--- src/rtl/mapper4510_pkg.sv ---
// Shared types and constants for the 4510 mapper hypervisor context sequencer.
// Register selects match the mapper's load_a/x/y/z ordering.
package mapper4510_pkg;

    typedef enum logic [2:0] {
        ST_IDLE,
        ST_SAVE,
        ST_LOAD,
        ST_RESTORE,
        ST_SETTLE
    } seq_state_t;

    localparam logic [1:0] REG_A = 2'd3;
    localparam logic [1:0] REG_X = 2'd2;
    localparam logic [1:0] REG_Y = 2'd1;
    localparam logic [1:0] REG_Z = 2'd0;

    localparam logic [7:0] HYP_MAP_A_DEF = 8'h00;
    localparam logic [7:0] HYP_MAP_X_DEF = 8'h00;
    localparam logic [7:0] HYP_MAP_Y_DEF = 8'h80;
    localparam logic [7:0] HYP_MAP_Z_DEF = 8'h3F;

endpackage

--- src/rtl/mapper4510_shadow_rf.sv ---
// Shadow copy of the user map-set-0 bytes, 4 x 8 bits.
// One write port, one combinational read port.
module mapper4510_shadow_rf (
    input  logic       clk,
    input  logic       reset,
    input  logic       we,
    input  logic [1:0] waddr,
    input  logic [7:0] wdata,
    input  logic [1:0] raddr,
    output logic [7:0] rdata
);

    logic [7:0] mem [4];

    // Capture a mapper byte while saving the user context
    always_ff @(posedge clk or negedge reset) begin
        if (!reset) begin
            for (int i = 0; i < 4; i++) begin
                mem[i] <= '0;
            end
        end else if (we) begin
            mem[waddr] <= wdata;
        end
    end

    assign rdata = mem[raddr];

endmodule

--- src/rtl/mapper4510_ctx_seq.sv ---
// Hypervisor context sequencer: saves/loads/restores mapper set 0
// around hypervisor traps and arbitrates direct register writes.
module mapper4510_ctx_seq
    import mapper4510_pkg::*;
#(
    parameter logic [7:0] HYP_MAP_A    = HYP_MAP_A_DEF,
    parameter logic [7:0] HYP_MAP_X    = HYP_MAP_X_DEF,
    parameter logic [7:0] HYP_MAP_Y    = HYP_MAP_Y_DEF,
    parameter logic [7:0] HYP_MAP_Z    = HYP_MAP_Z_DEF,
    parameter logic [5:0] BUSY_TIMEOUT = 6'd48
) (
    input  logic       clk,
    input  logic       reset,
    input  logic       trap_enter,
    input  logic       trap_exit,
    input  logic       hyp_wr,
    input  logic [1:0] hyp_wr_sel,
    input  logic [7:0] hyp_wr_data,
    output logic       hyp_wr_ready,
    input  logic       map_active,
    input  logic [7:0] map_reg_data,
    output logic [1:0] map_rd_sel,
    input  logic       mapper_busy,
    output logic       load_a,
    output logic       load_x,
    output logic       load_y,
    output logic       load_z,
    output logic       load_map_sel,
    output logic [7:0] load_data,
    output logic       cpu_hold,
    output logic       in_hyper,
    output logic       seq_done,
    output logic       timeout_err
);

    seq_state_t state_q, state_n;
    logic [1:0] idx_q, idx_n;
    logic [5:0] cnt_q, cnt_n;
    logic       to_hyp_q, to_hyp_n;
    logic [3:0] stb_q, stb_n;
    logic [7:0] data_q, data_n;
    logic       done_q, done_n;
    logic       hyp_q, hyp_n;
    logic       terr_q, terr_n;
    logic       hold_q, hold_n;
    logic       pen_q, pen_n;
    logic       pex_q, pex_n;

    logic       start_en;
    logic       start_ex;
    logic       sh_we;
    logic [7:0] sh_rdata;
    logic [7:0] hyp_byte;
    logic       settle_ok;
    logic       settle_to;

    mapper4510_shadow_rf u_rf (
        .clk   (clk),
        .reset (reset),
        .we    (sh_we),
        .waddr (idx_q),
        .wdata (map_reg_data),
        .raddr (idx_q),
        .rdata (sh_rdata)
    );

    // Hypervisor map byte for the register currently being walked
    always_comb begin
        hyp_byte = HYP_MAP_Z;
        unique case (1'b1)
            idx_q == REG_A: hyp_byte = HYP_MAP_A;
            idx_q == REG_X: hyp_byte = HYP_MAP_X;
            idx_q == REG_Y: hyp_byte = HYP_MAP_Y;
            default:        hyp_byte = HYP_MAP_Z;
        endcase
    end

    // Next-state, start arbitration and registered-output values
    always_comb begin
        state_n  = state_q;
        idx_n    = idx_q;
        cnt_n    = cnt_q;
        to_hyp_n = to_hyp_q;
        stb_n    = '0;
        data_n   = data_q;
        done_n   = 1'b0;
        hyp_n    = hyp_q;
        terr_n   = terr_q;
        pen_n    = pen_q | trap_enter;
        pex_n    = pex_q | trap_exit;
        sh_we    = 1'b0;
        start_en = 1'b0;
        start_ex = 1'b0;
        hyp_wr_ready = 1'b0;
        settle_ok = (cnt_q != 6'd0) & ~mapper_busy;
        settle_to = (cnt_q == BUSY_TIMEOUT - 6'd1) & ~settle_ok;

        unique case (state_q)
            ST_IDLE: begin
                if (!map_active) begin
                    start_en = pen_n & ~hyp_q;
                    start_ex = pex_n & hyp_q;
                    pen_n = 1'b0;
                    pex_n = 1'b0;
                    if (start_en) begin
                        state_n  = ST_SAVE;
                        idx_n    = REG_A;
                        to_hyp_n = 1'b1;
                        terr_n   = 1'b0;
                    end else if (start_ex) begin
                        state_n  = ST_RESTORE;
                        idx_n    = REG_A;
                        to_hyp_n = 1'b0;
                    end else if (hyp_wr) begin
                        hyp_wr_ready      = 1'b1;
                        stb_n[hyp_wr_sel] = 1'b1;
                        data_n            = hyp_wr_data;
                    end
                end
            end
            ST_SAVE: begin
                sh_we = 1'b1;
                idx_n = idx_q - 2'd1;
                if (idx_q == REG_Z) begin
                    state_n = ST_LOAD;
                end
            end
            ST_LOAD: begin
                stb_n[idx_q] = 1'b1;
                data_n       = hyp_byte;
                idx_n        = idx_q - 2'd1;
                if (idx_q == REG_Z) begin
                    state_n = ST_SETTLE;
                    cnt_n   = '0;
                end
            end
            ST_RESTORE: begin
                stb_n[idx_q] = 1'b1;
                data_n       = sh_rdata;
                idx_n        = idx_q - 2'd1;
                if (idx_q == REG_Z) begin
                    state_n = ST_SETTLE;
                    cnt_n   = '0;
                end
            end
            ST_SETTLE: begin
                cnt_n = cnt_q + 6'd1;
                if (settle_ok || settle_to) begin
                    state_n = ST_IDLE;
                    done_n  = 1'b1;
                    hyp_n   = to_hyp_q;
                    if (settle_to) begin
                        terr_n = 1'b1;
                    end
                end
            end
            default: begin
                state_n = ST_IDLE;
            end
        endcase

        hold_n = start_en | start_ex | (state_q != ST_IDLE);
    end

    // State and output registers
    always_ff @(posedge clk or negedge reset) begin
        if (!reset) begin
            state_q  <= ST_IDLE;
            idx_q    <= '0;
            cnt_q    <= '0;
            to_hyp_q <= 1'b0;
            stb_q    <= '0;
            data_q   <= '0;
            done_q   <= 1'b0;
            hyp_q    <= 1'b0;
            terr_q   <= 1'b0;
            hold_q   <= 1'b0;
            pen_q    <= 1'b0;
            pex_q    <= 1'b0;
        end else begin
            state_q  <= state_n;
            idx_q    <= idx_n;
            cnt_q    <= cnt_n;
            to_hyp_q <= to_hyp_n;
            stb_q    <= stb_n;
            data_q   <= data_n;
            done_q   <= done_n;
            hyp_q    <= hyp_n;
            terr_q   <= terr_n;
            hold_q   <= hold_n;
            pen_q    <= pen_n;
            pex_q    <= pex_n;
        end
    end

    assign map_rd_sel   = (state_q == ST_SAVE) ? idx_q : 2'd0;
    assign load_a       = stb_q[REG_A];
    assign load_x       = stb_q[REG_X];
    assign load_y       = stb_q[REG_Y];
    assign load_z       = stb_q[REG_Z];
    assign load_map_sel = 1'b0;
    assign load_data    = data_q;
    assign cpu_hold     = hold_q;
    assign in_hyper     = hyp_q;
    assign seq_done     = done_q;
    assign timeout_err  = terr_q;

endmodule

--- config.mk ---
export PLATFORM = asap7
export DESIGN_NAME = mapper4510_ctx_seq
export DESIGN_NICKNAME = d
export VERILOG_FILES = /design/src/rtl/mapper4510_pkg.sv /design/src/rtl/mapper4510_shadow_rf.sv /design/src/rtl/mapper4510_ctx_seq.sv
export SDC_FILE = /design/constraint.sdc
export NUM_CORES = 1
export LEC_CHECK = 0
export ABC_AREA = 1
export BUFFER_PORTS_ARGS = -buffer_cell BUFx2_ASAP7_75t_R
export CORE_UTILIZATION = 55
export CORNER = BC
export DETAILED_ROUTE_END_ITERATION = 10
export MAX_ROUTING_LAYER = M5
export PLACE_DENSITY = 0.76
export SETUP_SLACK_MARGIN = 5.0
export SLEW_MARGIN = 0
export SYNTH_ARGS = -nofsm -noshare
export SYNTH_HDL_FRONTEND = slang
export SYNTH_HIERARCHICAL = 1
export SYNTH_MINIMUM_KEEP_SIZE = 0
export SYNTH_SLANG_ARGS = --single-unit
--- constraint.sdc ---
# times in ps, capacitances in fF
create_clock -name clk -period 480 [get_ports clk]
set_clock_uncertainty 5 [all_clocks]
set_input_delay 72 -clock clk [delete_from_list [all_inputs] [get_ports clk]]
set_output_delay 72 -clock clk [all_outputs]
set_load 1 [all_outputs]
* Word-level counts from Yosys, hierarchy flattened
Index checks and enable logic that the tools add are counted.
Storage, ports and cells: output and inout port bits 20, word-level logic and storage cells 136, bits of input ports 25, bits in registers 62
Cells by class: reduce and logical (&&, ||, !) cells 23, bitwise operators 13, $lt $le $gt $ge 6, equal/unequal tests 18, add/subtract/negate cells 2, multiplexer cells 58
Operators by type and width (number):
- 2-to-1 mux 8 bit | 7
- bitwise mux 32 bit | 1
- 2-to-1 mux 1 bit | 24
- case mux 8 bit (3 select lines) | 1
- 2-to-1 mux 3 bit | 6
- binary-select mux 8 bit (select 2 bit) | 1
- demux 8 bit (select 2 bit) | 1
- 2-to-1 mux 4 bit | 4
- inequality test 2 bit (second input constant) | 8
- case mux 8 bit (2 select lines) | 1
- AND reduction 5 bit | 3
- case mux 3 bit (4 select lines) | 1
- case mux 6 bit (2 select lines) | 1
- 2-to-1 mux 2 bit | 4
- case mux 4 bit (2 select lines) | 1
- nonzero test 2 bit | 4
- adder 6 x 1 -> 6 bit (second input constant) | 1
- == test 3 x 2 -> 1 bit (second input constant) | 2
- == test 6 bit (second input constant) | 1
- less-than comparator 2 x 3 -> 1 bit (second input constant) | 2
- 2-to-1 mux 6 bit | 1
- AND reduction 3 bit | 2
- nonzero test 3 bit | 2
- nonzero test 6 bit | 1
- 24 further kinds | 40

* Depth between registers and ports, before layout
Gate-level depths: netlist (run 1).
depth after elaboration 9, depth in mapped cells 11, mapped depth without buffers 8

* Hierarchy
Netlist (run 1), hierarchy kept.
Modules (own cells, without submodules):
- mapper4510_shadow_rf | instances 1, area each 31.872 um^2, cells an instance 232
- mapper4510_ctx_seq | instances 1, area each 27.775 um^2, cells an instance 214

* Worst setup path before layout (run 1)
OpenSTA, ideal clock, no wires.
path kind reg-to-reg, start point register idx_q[0], end point register data_q[7] (netlist: load_data[7]), cell stages (with the launch flop) 12, setup slack 251.6 ps, arrival time 208.2 ps, data required time 459.8 ps, period minus slack after synthesis 228.4 ps, path through DFFASRHQNx1 > BUFx2 > INVx1 > BUFx4f > INVx5 > BUFx6f > NOR2x1 > NOR2x1 > NOR2x1 > AND3x1 > AOI221x1 > AOI21x1
On the way: cells in the longest elaborated chain, start to end 5, elaborated cells between the ends (all ways) 10
RTL lines:
- from (decl) | RTL line mapper4510_ctx_seq.sv:37 | logic [1:0] idx_q, idx_n;
- from (signal assigned) | RTL line mapper4510_ctx_seq.sv:182 | idx_q <= idx_n;
- inverter 2 -> 3 bit (implied by the code) | RTL line mapper4510_shadow_rf.sv:26 | assign rdata = mem[raddr];
- binary-select mux 8 bit (select 2 bit) | RTL line mapper4510_shadow_rf.sv:26
- 2-to-1 mux 8 bit (implied by the code) (2 in series) | RTL line mapper4510_shadow_rf.sv:26
- named net sh_rdata[7] | RTL line mapper4510_ctx_seq.sv:52 | logic [7:0] sh_rdata;
- case mux 8 bit (3 select lines) | RTL line mapper4510_ctx_seq.sv:98 | unique case (state_q)
- to (signal assigned) | RTL line mapper4510_ctx_seq.sv:186 | data_q <= data_n;
- to (decl) | RTL line mapper4510_ctx_seq.sv:41 | logic [7:0] data_q, data_n;
The timed path passes the listed nets, and every way through them passes these cells. The select of a mux whose other input is x is not followed. A chain may end at the register's enable or synchronous reset.

* Worst setup path after layout (run 1)
start point register idx_q[0], end point output port map_rd_sel[0]
On the way: cells in the longest elaborated chain, start to end 1
RTL lines:
- 2-to-1 mux 2 bit | RTL line mapper4510_ctx_seq.sv:196 | assign map_rd_sel = (state_q == ST_SAVE) ? idx_q : 2'd0;
- to (decl) | RTL line mapper4510_ctx_seq.sv:22 | output logic [1:0] map_rd_sel,
No other way between the ends.

==> results of run 1 <==
==> routing by layer <==
| metal | up-vias | track usage [%] | routed length (um) | share of wire (%) |
|---|---|---|---|---|
| M1 | 1512 | - | - | - |
| M2 | 2030 | 18.4 | 373 | 37 |
| M3 | 180 | 17.9 | 517 | 52 |
| M4 | 42 | 1.74 | 71 | 7.1 |
| M5 | 0 | 3.21 | 39 | 3.9 |
| M6 | 0 | - | 0 | 0 |
| M7 | - | - | 0 | 0 |
==> metrics by stage <==
step           hold slack (ps)  worst slack, ps  std cells
2_1_floorplan             33.0              252        506
3_3_place_gp              34.2              193        606
3_5_place_dp              35.4              187        606
4_1_cts                   30.4              153        622
5_1_grt                   29.1              142        622
6_report                  32.1              154        622
==> flip-flops by register name, indices dropped and copies added, names as in the netlist <==
signal / count
idx_q: 2
load_data: 8
pen_q: 1
stb_q: 4
state_q: 3
seq_done: 1
cpu_hold: 1
cnt_q: 6
timeout_err: 1
to_hyp_q: 1
pex_q: 1
u_rf/mem: 32
in_hyper: 1
==> placed cells by master, fill, tap and decap left out <==
master	Yosys	layout
AOI21x1	14	14
AND2x2	9	9
AO22x1	1	1
INVx1	78	77
NAND3x1	20	20
BUFx2	4	54
OA21x2	3	3
AND3x1	14	14
BUFx3	4	1
NOR3x1	3	3
NOR2x1	61	61
INVx3	1	3
DFFASRHQNx1	62	62
INVx2	6	7
AO21x1	12	12
AO21x2	1	1
NOR2x2	4	4
INVx5	3	3
TIEHIx1	2	62
OR5x1	1	1
AO32x1	1	1
NAND2x2	7	7
NOR3x2	1	1
INVx4	1	1
TIELOx1	1	1
NAND2x1	42	42
BUFx12	0	2
AOI221x1	1	1
OAI21x1	76	76
AND4x2	1	1
BUFx8	0	1
==> Yosys cell counts <==
master	instances	share of area, %
NAND3x1	20	5.4
AND4x2	1	0.20
NOR2x1	61	8.9
OR5x1	1	0.20
BUFx6f	7	1.7
AO22x1	1	0.22
NOR3x1	3	0.81
AOI221x1	1	0.34
NOR2x2	4	0.98
TIEHIx1	2	0.15
INVx4	1	0.15
NAND2x2	7	1.7
INVx3	1	0.12
AND3x1	14	2.1
TIELOx1	1	0.073
INVx5	3	0.51
NOR3x2	1	0.49
AND2x2	9	1.3
AO32x1	1	0.20
BUFx12f	2	0.88
INVx1	78	5.7
AO21x1	12	1.8
NAND2x1	42	6.2
BUFx4f	3	0.59
BUFx2	4	0.49
INVx2	6	0.59
AO21x2	1	0.17
OA21x2	3	0.51
OAI21x1	76	15
BUFx3	4	0.59
DFFASRHQNx1	62	39
AOI21x1	14	2.7
==> final cells by class <==
class                           instances  area (um2)
Inverter                               89        4.24
Tap cell                               76        2.22
Sequential cell                        62        23.5
Clock buffer                           14        1.44
Fill cell                             594        39.6
Tie cell                               63        2.76
Timing Repair Buffer                   44        3.22
Clock inverter                          2       0.146
Multi-Input combinational cell        272        29.2
==> worst max-delay path by stage <==
stage,depth (start not counted),slack (ps),startpoint,to
2_1_floorplan,11,252,idx_q[0],load_data[7]
3_3_place_gp,5,193,idx_q[0],u_rf/mem[7]
3_5_place_dp,5,187,idx_q[0],u_rf/mem[18]
4_1_cts,3,153,idx_q[0],map_rd_sel[0]
5_1_grt,3,142,idx_q[0],map_rd_sel[0]
6_report,3,154,idx_q[0],map_rd_sel[0]
==> logic make-up (layout without fill, tap and decap cells) <==
| family | count (synthesis) | in the layout |
|---|---|---|
| buffers and inverters | 109 | 149 |
| AOI/OAI and AO/OA | 109 | 109 |
| DFF | 62 | 62 |
| other | 3 | 63 |
| and+or+nand+nor | 163 | 163 |
==> worst reg2reg max path: stages (launching register included) <==
cell,delay [ps]
DFFASRHQNx1,62
INVx1,94
NAND2x2,64
INVx3,27
NAND2x2,21
OAI21x1,15
==> power groups by stage <==
stage	Clock [uW]	Combinational [uW]	Sequential, uW
3_5_place_dp	0	699	405
4_1_cts	141	701	398
6_report	140	698	397
5_1_grt	148	733	403
2_1_floorplan	0	667	387
3_3_place_gp	0	692	404
==> reports/results.tsv, run 1 <==
metric	value	unit
core footprint	106	um2
Setup crit end kind	output port	
first-pass GRT wire length	1690	um
clk slew on worst S/H paths	23	ps
die height	12.4	um
CP required	403	ps
Startpoint Class	register	
R2R Setup Slk	180	ps
Total Power	1240	uW
Post-CTS Resized	0	
Final Util	62.8	%
CTS sink count	62	
Congestion Overflow GR	0	
DR pass1 iterations	3	
Starting Density	56.1	%
Post-Place Cell Area	65.2	um2
Total Die Area	154	um2
total power per unit cell area	18500	nW/um2
XOR/XNOR Fraction of Synth Area	0	%
RSZ-0062 raised after global routing	false	
routed via count	3764	
Initial DRC Count	87	
Die Wd	12.4	um
hold path cells	2	
compound-gate portion of the synthesized area	20.8	%
Final Net Count	566	
Post-Synthesis Cell Area	59.6	um2
Port Buffers	43	
worst-skew pair later-pin latency	45	ps
area share of fa/ha/maj cells after synthesis	0	%
Peak supply drop	5.60	mV
post-CTS setup buffer count	0	
Avg Synthesized Cell Area	0.134	um2
drt wl/cell	1.61	um
share of layout cells above drive strength 1	17.9	%
Critical Path AT	249	ps
P_leak	0.0302	uW
Synth Register Bits	62	
NetSw	604	uW
hpwl dp	768	um
Slew headroom	35.5	%
R2R Path Start	idx_q[0]	
synthesis warning total	33	
CTS tree	built	
placer congestion estimate	0.576	
All-Layer GR Usage	11.0	%
hold endpoint	cpu_hold	
CTS buffer count	9	
outcome	complete, no violations	
Syn Inst Count	446	
CP top delay family	buffers and inverters	
cell-internal power	631	uW
Setup TNS Final	0	ps
largest net degree at the start of global routing	63	
Simple-Gate Fraction of Synth Area	28.2	%
max-cap check violation count	0	
Remaining DRCs	0	
area delta synth->final	12.0	%
Hold Crit Class	in2reg	
Max Freq	3.07	GHz
design area	66.8	um2
WS Path Type	reg2out	
number of global-route vias before repair	3721	
Flop pwr share	32.2	%
hold_sp	map_active	
largest family of logic cells by synthesized area	simple AND/OR/NAND/NOR gates	
final worst path period need	326	ps
antenna cells	0	
Synth cell types	32	
clk buf depth	2	
fin crit share	67.9	%
I/O pin count	45	
Least-Margin Pin Slew	206	ps
Comb power frac	56.5	%
row count	38	
Worst path slowest cell	INVx1	
Worst R2R End	u_rf/mem[23]	
CP peak stage delay	94	ps
Routed WL	1000	um
Clock power frac	11.3	%
worst path cell trace	INVx1, AND2x2, BUFx2	
endpoints failing hold	0	
Final setup violation count	0	
r2r worst-path depth	5	
CP Buf/Inv Count	2	
sequential area share after synthesis	39.4	%
Final ANT Viol Nets	0	
cts hold-fix bufs	0	
CTS Root Cell	BUFx2	
H-tree depth	3	
switching share of total power	48.9	%
crit-path max FO	23	
final slew viol count	0	
vias per cell	6.05	
Note: power is estimated with default switching activity, not from simulation.
==> run 2: changes to the inputs <==
==> constraint.sdc (replaced) <==
# times in ps, capacitances in fF
create_clock -name clk -period 340 [get_ports clk]
set_clock_uncertainty 5 [all_clocks]
set_input_delay 51 -clock clk [delete_from_list [all_inputs] [get_ports clk]]
set_output_delay 51 -clock clk [all_outputs]
set_load 1 [all_outputs]
==> run 2 against run 1 <==
Count of clock-buffer cells in the layout down 1; core utilization is 0.11 points higher; via count up 3.1%; highest routed layer unchanged; first-iteration DRC count is 11% higher; wire length grew 2.7%; largest power group unchanged; largest cell class unchanged; setup slack got worse by 75 ps; register-to-register slack worse by 85 ps; final cell count unchanged.
==> reports/results.tsv, run 2 (same netlist as run 1, synthesis figures left out) <==
metric	value	unit	change
Routed WL	1030	um	+2.7%
endpoints failing hold	0		unchanged
H-tree depth	3		unchanged
Final ANT Viol Nets	0		unchanged
max reg flops	32		unchanged
Setup TNS Final	0	ps	unchanged
final slew viol count	0		unchanged
CTS tree	built		
area delta synth->final	12.1	%	
WL M2	368	um	-1.3%
Slew headroom	32.1	%	-3.4 points
Top reg by flops	u_rf/mem		
Min Hold Slack	11.9	ps	-20.3 ps
I/O pin count	45		unchanged
WL M3	553	um	+7.0%
Startpoint Class	register		
worst path cell trace	INVx1, AND3x1, AND2x2, BUFx2		
hpwl dp	775	um	+0.91%
Remaining DRCs	0		unchanged
Critical Path AT	205	ps	-44 ps
Die Wd	12.4	um	unchanged
WS Path Type	reg2out		
Post-CTS Resized	0		unchanged
Port Buffers	43		unchanged
antenna cells	0		unchanged
Total Die Area	154	um2	unchanged
final worst path period need	261	ps	
P_leak	0.0303	uW	+0.44%
row count	38		unchanged
CP required	284	ps	-119 ps
RSZ-0062 raised after global routing	false		
fin crit share	76.7	%	
Initial DRC Count	97		+11%
Hold Crit Class	in2reg		
CP peak stage delay	63	ps	-30 ps
post-CTS setup buffer count	0		unchanged
total power per unit cell area	26200	nW/um2	+41%
Total Power	1750	uW	+42%
vias per cell	6.24		+3.1%
hold_sp	map_active		
clk buf depth	2		unchanged
Final Net Count	567		+0.18%
Peak supply drop	8.28	mV	+48%
Max Freq	3.83	GHz	
clk slew on worst S/H paths	23	ps	about the same
share of layout cells above drive strength 1	17.9	%	unchanged
Starting Density	56.1	%	unchanged
Least-Margin Pin Slew	217	ps	+10.8 ps
number of global-route vias before repair	3758		+0.99%
placer congestion estimate	0.578		+0.31%
CTS buffer count	9		unchanged
Final Util	62.9	%	+0.11 points
DR pass1 iterations	2		-1
first-pass GRT wire length	1740	um	+3.1%
Setup crit end kind	output port		
Congestion Overflow GR	0		unchanged
Final setup violation count	0		unchanged
All-Layer GR Usage	11.4	%	+0.38 points
cts hold-fix bufs	0		unchanged
commonest non-fill, non-tap cell in the layout	INVx1		
worst-skew pair later-pin latency	45	ps	about the same
largest net degree at the start of global routing	63		unchanged
die height	12.4	um	unchanged
crit-path max FO	6		-74%
max-cap check violation count	0		unchanged
outcome	complete, no violations		
Critical path origin	state_q[0]		
drt wl/cell	1.65	um	+2.7%
highest routed metal layer	M5		
wire length on M4	77	um	+8.5%
CTS Root Cell	BUFx2		
CTS sink count	62		unchanged
commonest non-fill, non-tap cells in the layout	INVx1, OAI21x1, DFFASRHQNx1, TIEHIx1, NOR2x1		
Worst path slowest cell	DFFASRHQNx1		
core footprint	106	um2	unchanged
R2R Path Start	idx_q[0]		
routed via count	3882		+3.1%
fill count	621		+4.5%
## run 2: metrics by stage
step	setup WS [ps]	cells	cell area [um2]
2_1_floorplan	112	506	62.3
3_3_place_gp	106	607	65.3
3_5_place_dp	100	607	65.3
4_1_cts	77.6	622	66.9
5_1_grt	70.6	622	66.9
6_report	79.2	622	66.9
## run 2: cell type report
type	count	area (um2)	area share, %
clock inverter	2	0.146	0.218
tap	76	2.22	3.31
sequential	62	23.5	35.1
multi-input combinational	272	29.2	43.7
clock buffer	13	1.47	2.20
timing repair buffer	45	3.31	4.95
tie	63	2.76	4.12
inverter	89	4.24	6.34
## run 2: power breakdown
part	switching (uW)	internal, uW
clock	99.3	104
sequential	112	449
combinational	646	342
## run 2: critical path: cells and delay by family, from the launching register on
kind | cells | cell delay [ps]
buf+inv | 2 | 33
flops | 1 | 63
simple gates | 2 | 62
## run 2: path summary, 6_finish.rpt
check	depth (start not counted)	slack, ps	end
min reg2reg	1	35	timeout_err
min in group asynchronous	1	39	u_rf/mem[4]
min	2	12	cpu_hold
max	4	79	map_rd_sel[1]
max in group asynchronous	1	247	cnt_q[0]
max reg2reg	8	94	load_data[7]
## run 2: metal layers
metal  GRT usage [%]  vias up
M1                 -     1513
M2              18.9     2151
M3              18.7      182
M4              2.29       36
M5              2.72        0
M6                 -        0
M7                 -        -
==> run 3: changes to the inputs <==
--- a/config.mk
+++ b/config.mk
@@ -5,7 +5,7 @@
 export SDC_FILE = /design/constraint.sdc
 export NUM_CORES = 1
 export LEC_CHECK = 0
-export ABC_AREA = 1
+export ABC_AREA = 0
 export BUFFER_PORTS_ARGS = -buffer_cell BUFx2_ASAP7_75t_R
 export CORE_UTILIZATION = 55
 export CORNER = BC
==> constraint.sdc (replaced) <==
# times in ps, capacitances in fF
create_clock -name clk -period 240 [get_ports clk]
set_clock_uncertainty 5 [all_clocks]
set_input_delay 36 -clock clk [delete_from_list [all_inputs] [get_ports clk]]
set_output_delay 36 -clock clk [all_outputs]
set_load 1 [all_outputs]
==> run 3 against run 2 <==
Setup slack got worse by 64 ps; flip-flop and latch count stayed put; wire length down 5.2%.
==> reports/results.tsv, run 3 <==
metric	value	unit	change
largest net degree at the start of global routing	63		unchanged
antenna cells	0		unchanged
leading area contributor after synthesis	DFFASRHQNx1		
worst-skew pair later-pin latency	44	ps	about the same
Critical Path AT	184	ps	-21 ps
CP peak stage delay	48	ps	-15 ps
CTS buffer count	9		unchanged
Starting Density	57.5	%	+1.4 points
Startpoint Class	register		
Final Net Count	505		-11%
NetSw	817	uW	-4.6%
r2r worst-path depth	9		+1
area delta synth->final	18.3	%	
I/O pin count	45		unchanged
Max Freq	4.44	GHz	
fin crit share	93.9	%	
All-Layer GR Usage	11.8	%	+0.39 points
hpwl dp	704	um	-9.2%
fill count	464		-25%
final slew viol count	0		unchanged
CP required	199	ps	-85 ps
CP top delay family	flip-flops		
Synth Register Bits	62		unchanged
Flop pwr share	33.6	%	+1.6 points
Remaining DRCs	0		unchanged
outcome	complete, no violations		
Comb power frac	53.7	%	-2.7 points
Async S/R FF share, synth	100	%	unchanged
WS Path Type	reg2out		
commonest non-fill, non-tap cells in the layout	INVx1, DFFASRHQNx1, TIEHIx1, BUFx2, OA21x2		
hold_sp	map_reg_data[4]		
placer congestion estimate	0.599		+3.8%
drt wl/cell	1.77	um	+7.0%
final worst path period need	225	ps	
Die Wd	11.5	um	-7.2%
top-area cell type share of the netlist area	47.1	%	+7.7 points
Slew headroom	69.9	%	+38 points
vias per cell	6.67		+6.9%
Congestion Overflow GR	0		unchanged
number of global-route vias before repair	3324		-12%
H-tree depth	3		unchanged
Routed WL	975	um	-5.2%
total power per unit cell area	36200	nW/um2	+38%
R2R Path Start	state_q[2]		
Peak supply drop	9.26	mV	+12%
Main synth FF type	DFFASRHQNx1		
Setup crit end kind	output port		
worst path cell trace	BUFx6f, AND4x2, OA211x2, BUFx2		
endpoints failing hold	0		unchanged
CP Buf/Inv Count	2		unchanged
core footprint	86.8	um2	-18%
DR pass1 iterations	4		+2
row count	34		-11%
first-pass GRT wire length	1570	um	-9.4%
Worst path slowest cell	DFFASRHQNx1		
crit-path max FO	13		+7
Final setup violation count	0		unchanged
CTS tree	built		
Synth cell types	29		-9.4%
share of layout cells above drive strength 1	30.6	%	+13 points
synthesis warning total	33		unchanged
switching share of total power	38.3	%	-11 points
Least-Margin Pin Slew	96.4	ps	-121 ps
hold endpoint	u_rf/mem[4]		
RSZ-0062 raised after global routing	false		
Min Hold Slack	2.99	ps	-8.88 ps
sequential area share after synthesis	47.1	%	+7.7 points
CTS Root Cell	BUFx2		
Clock power frac	12.7	%	+1.1 points
max reg flops	32		unchanged
Worst R2R End	u_rf/mem[26]		
Top reg by flops	u_rf/mem		
Avg Synthesized Cell Area	0.137	um2	+2.1%
Final ANT Viol Nets	0		unchanged
Syn Inst Count	365		-18%
CTS sink count	62		unchanged
Port Buffers	43		unchanged
die height	11.5	um	-7.2%
cell-internal power	1320	uW	+47%
largest cells by area after synthesis	DFFASRHQNx1, OA21x2, AO21x1		
Synth top cells by count	DFFASRHQNx1, INVx1, OA21x2, AO21x1, NAND2x1		
P_leak	0.0276	uW	-8.7%
Hold Crit Class	in2reg		
clk slew on worst S/H paths	22	ps	about the same
Post-Synthesis Cell Area	49.8	um2	-16%
clk buf depth	2		unchanged
routed via count	3676		-5.3%
Setup TNS Final	0	ps	unchanged
max-cap check violation count	0		unchanged
R2R Setup Slk	17	ps	-78 ps
hold path cells	2		unchanged
Initial DRC Count	73		-25%
Total Die Area	133	um2	-14%
-- run 3: changes by cell type in the layout (fill, tap and decap cells not counted), moves of 7 or more --
cell,previous run,this run
AND4x1,0,11
AO21x1,12,37
AOI21x1,14,6
BUFx3,2,12
INVx1,77,62
INVx2,7,0
NAND2x1,42,23
NAND3x1,20,0
NOR2x1,61,13
OA211x2,0,9
OA21x2,3,41
OAI21x1,76,6
OR3x1,0,16
OR4x1,0,11
-- run 3: power groups by stage --
stage          clock (uW)  combinational, uW  sequential (uW)
2_1_floorplan           0                988              721
3_3_place_gp            0               1120              728
3_5_place_dp            0               1130              730
4_1_cts               271               1140              718
5_1_grt               283               1200              727
6_report              270               1150              719
-- run 3: how the worst max path moves through the flow --
| stage | cells after the start | endpoint | startpoint | slack, ps |
|---|---|---|---|---|
| floorplan | 9 | load_data[1] | idx_q[1] | 19 |
| global placement | 8 | load_data[0] | idx_q[1] | 37 |
| detailed placement | 5 | load_data[6] | state_q[2] | 35 |
| CTS | 4 | hyp_wr_ready | state_q[2] | 8 |
| global route | 4 | hyp_wr_ready | state_q[2] | 6 |
| finish | 4 | hyp_wr_ready | state_q[2] | 15 |
-- run 3: what timing repair did --
| item | CTS | global route |
|---|---|---|
| gates cloned | 0 | 0 |
| hold endpoints to repair | 1 | 6 |
| setup endpoints to repair | 1 | 1 |
| gates resized for setup | 0 | 2 |
| hold buffers | 1 | 4 |
| setup buffers | 1 | 1 |
| pin swaps | 1 | 0 |
-- run 3: cell families (layout without fill, tap and decap cells) --
kind of cell           Yosys count  count (layout)  synth area share (%)
AOI/OAI and AO/OA              115             115                  23.9
buffers and inverters           82             140                  9.65
DFF                             62              62                  47.1
other                            3              63                 0.263
and+or+nand+nor                103             103                  19.1
-- run 3: final cells by class --
type,instances,area [um2],share of cell area [%]
well taps,68,1.98,3.36
repair buffers,64,5.13,8.70
multi-input cells,218,21.4,36.3
clock buffers,14,1.49,2.52
tie cells,63,2.76,4.67
flip-flops and latches,62,23.5,39.9
inverters,62,2.71,4.60
-- run 3: routing by layer --
layer	routed length, um	up-vias	global-route usage [%]
M7	0	-	-
M6	0	0	-
M5	26	0	2.69
M4	79	32	2.03
M3	481	199	17.5
M2	387	2048	22.3
M1	-	1397	-
-- run 3: stage by stage --
step	area, um2	cells	total power (uW)	utilization [%]	setup WS (ps)
finish	59.0	551	2140	68.0	14.7
global placement	56.9	530	1850	65.6	37.5
floorplan	52.5	425	1710	-	19.5
global route	59.0	551	2210	68.0	6.32
detailed placement	56.9	530	1860	65.6	35.1
CTS	58.5	546	2130	67.5	7.58
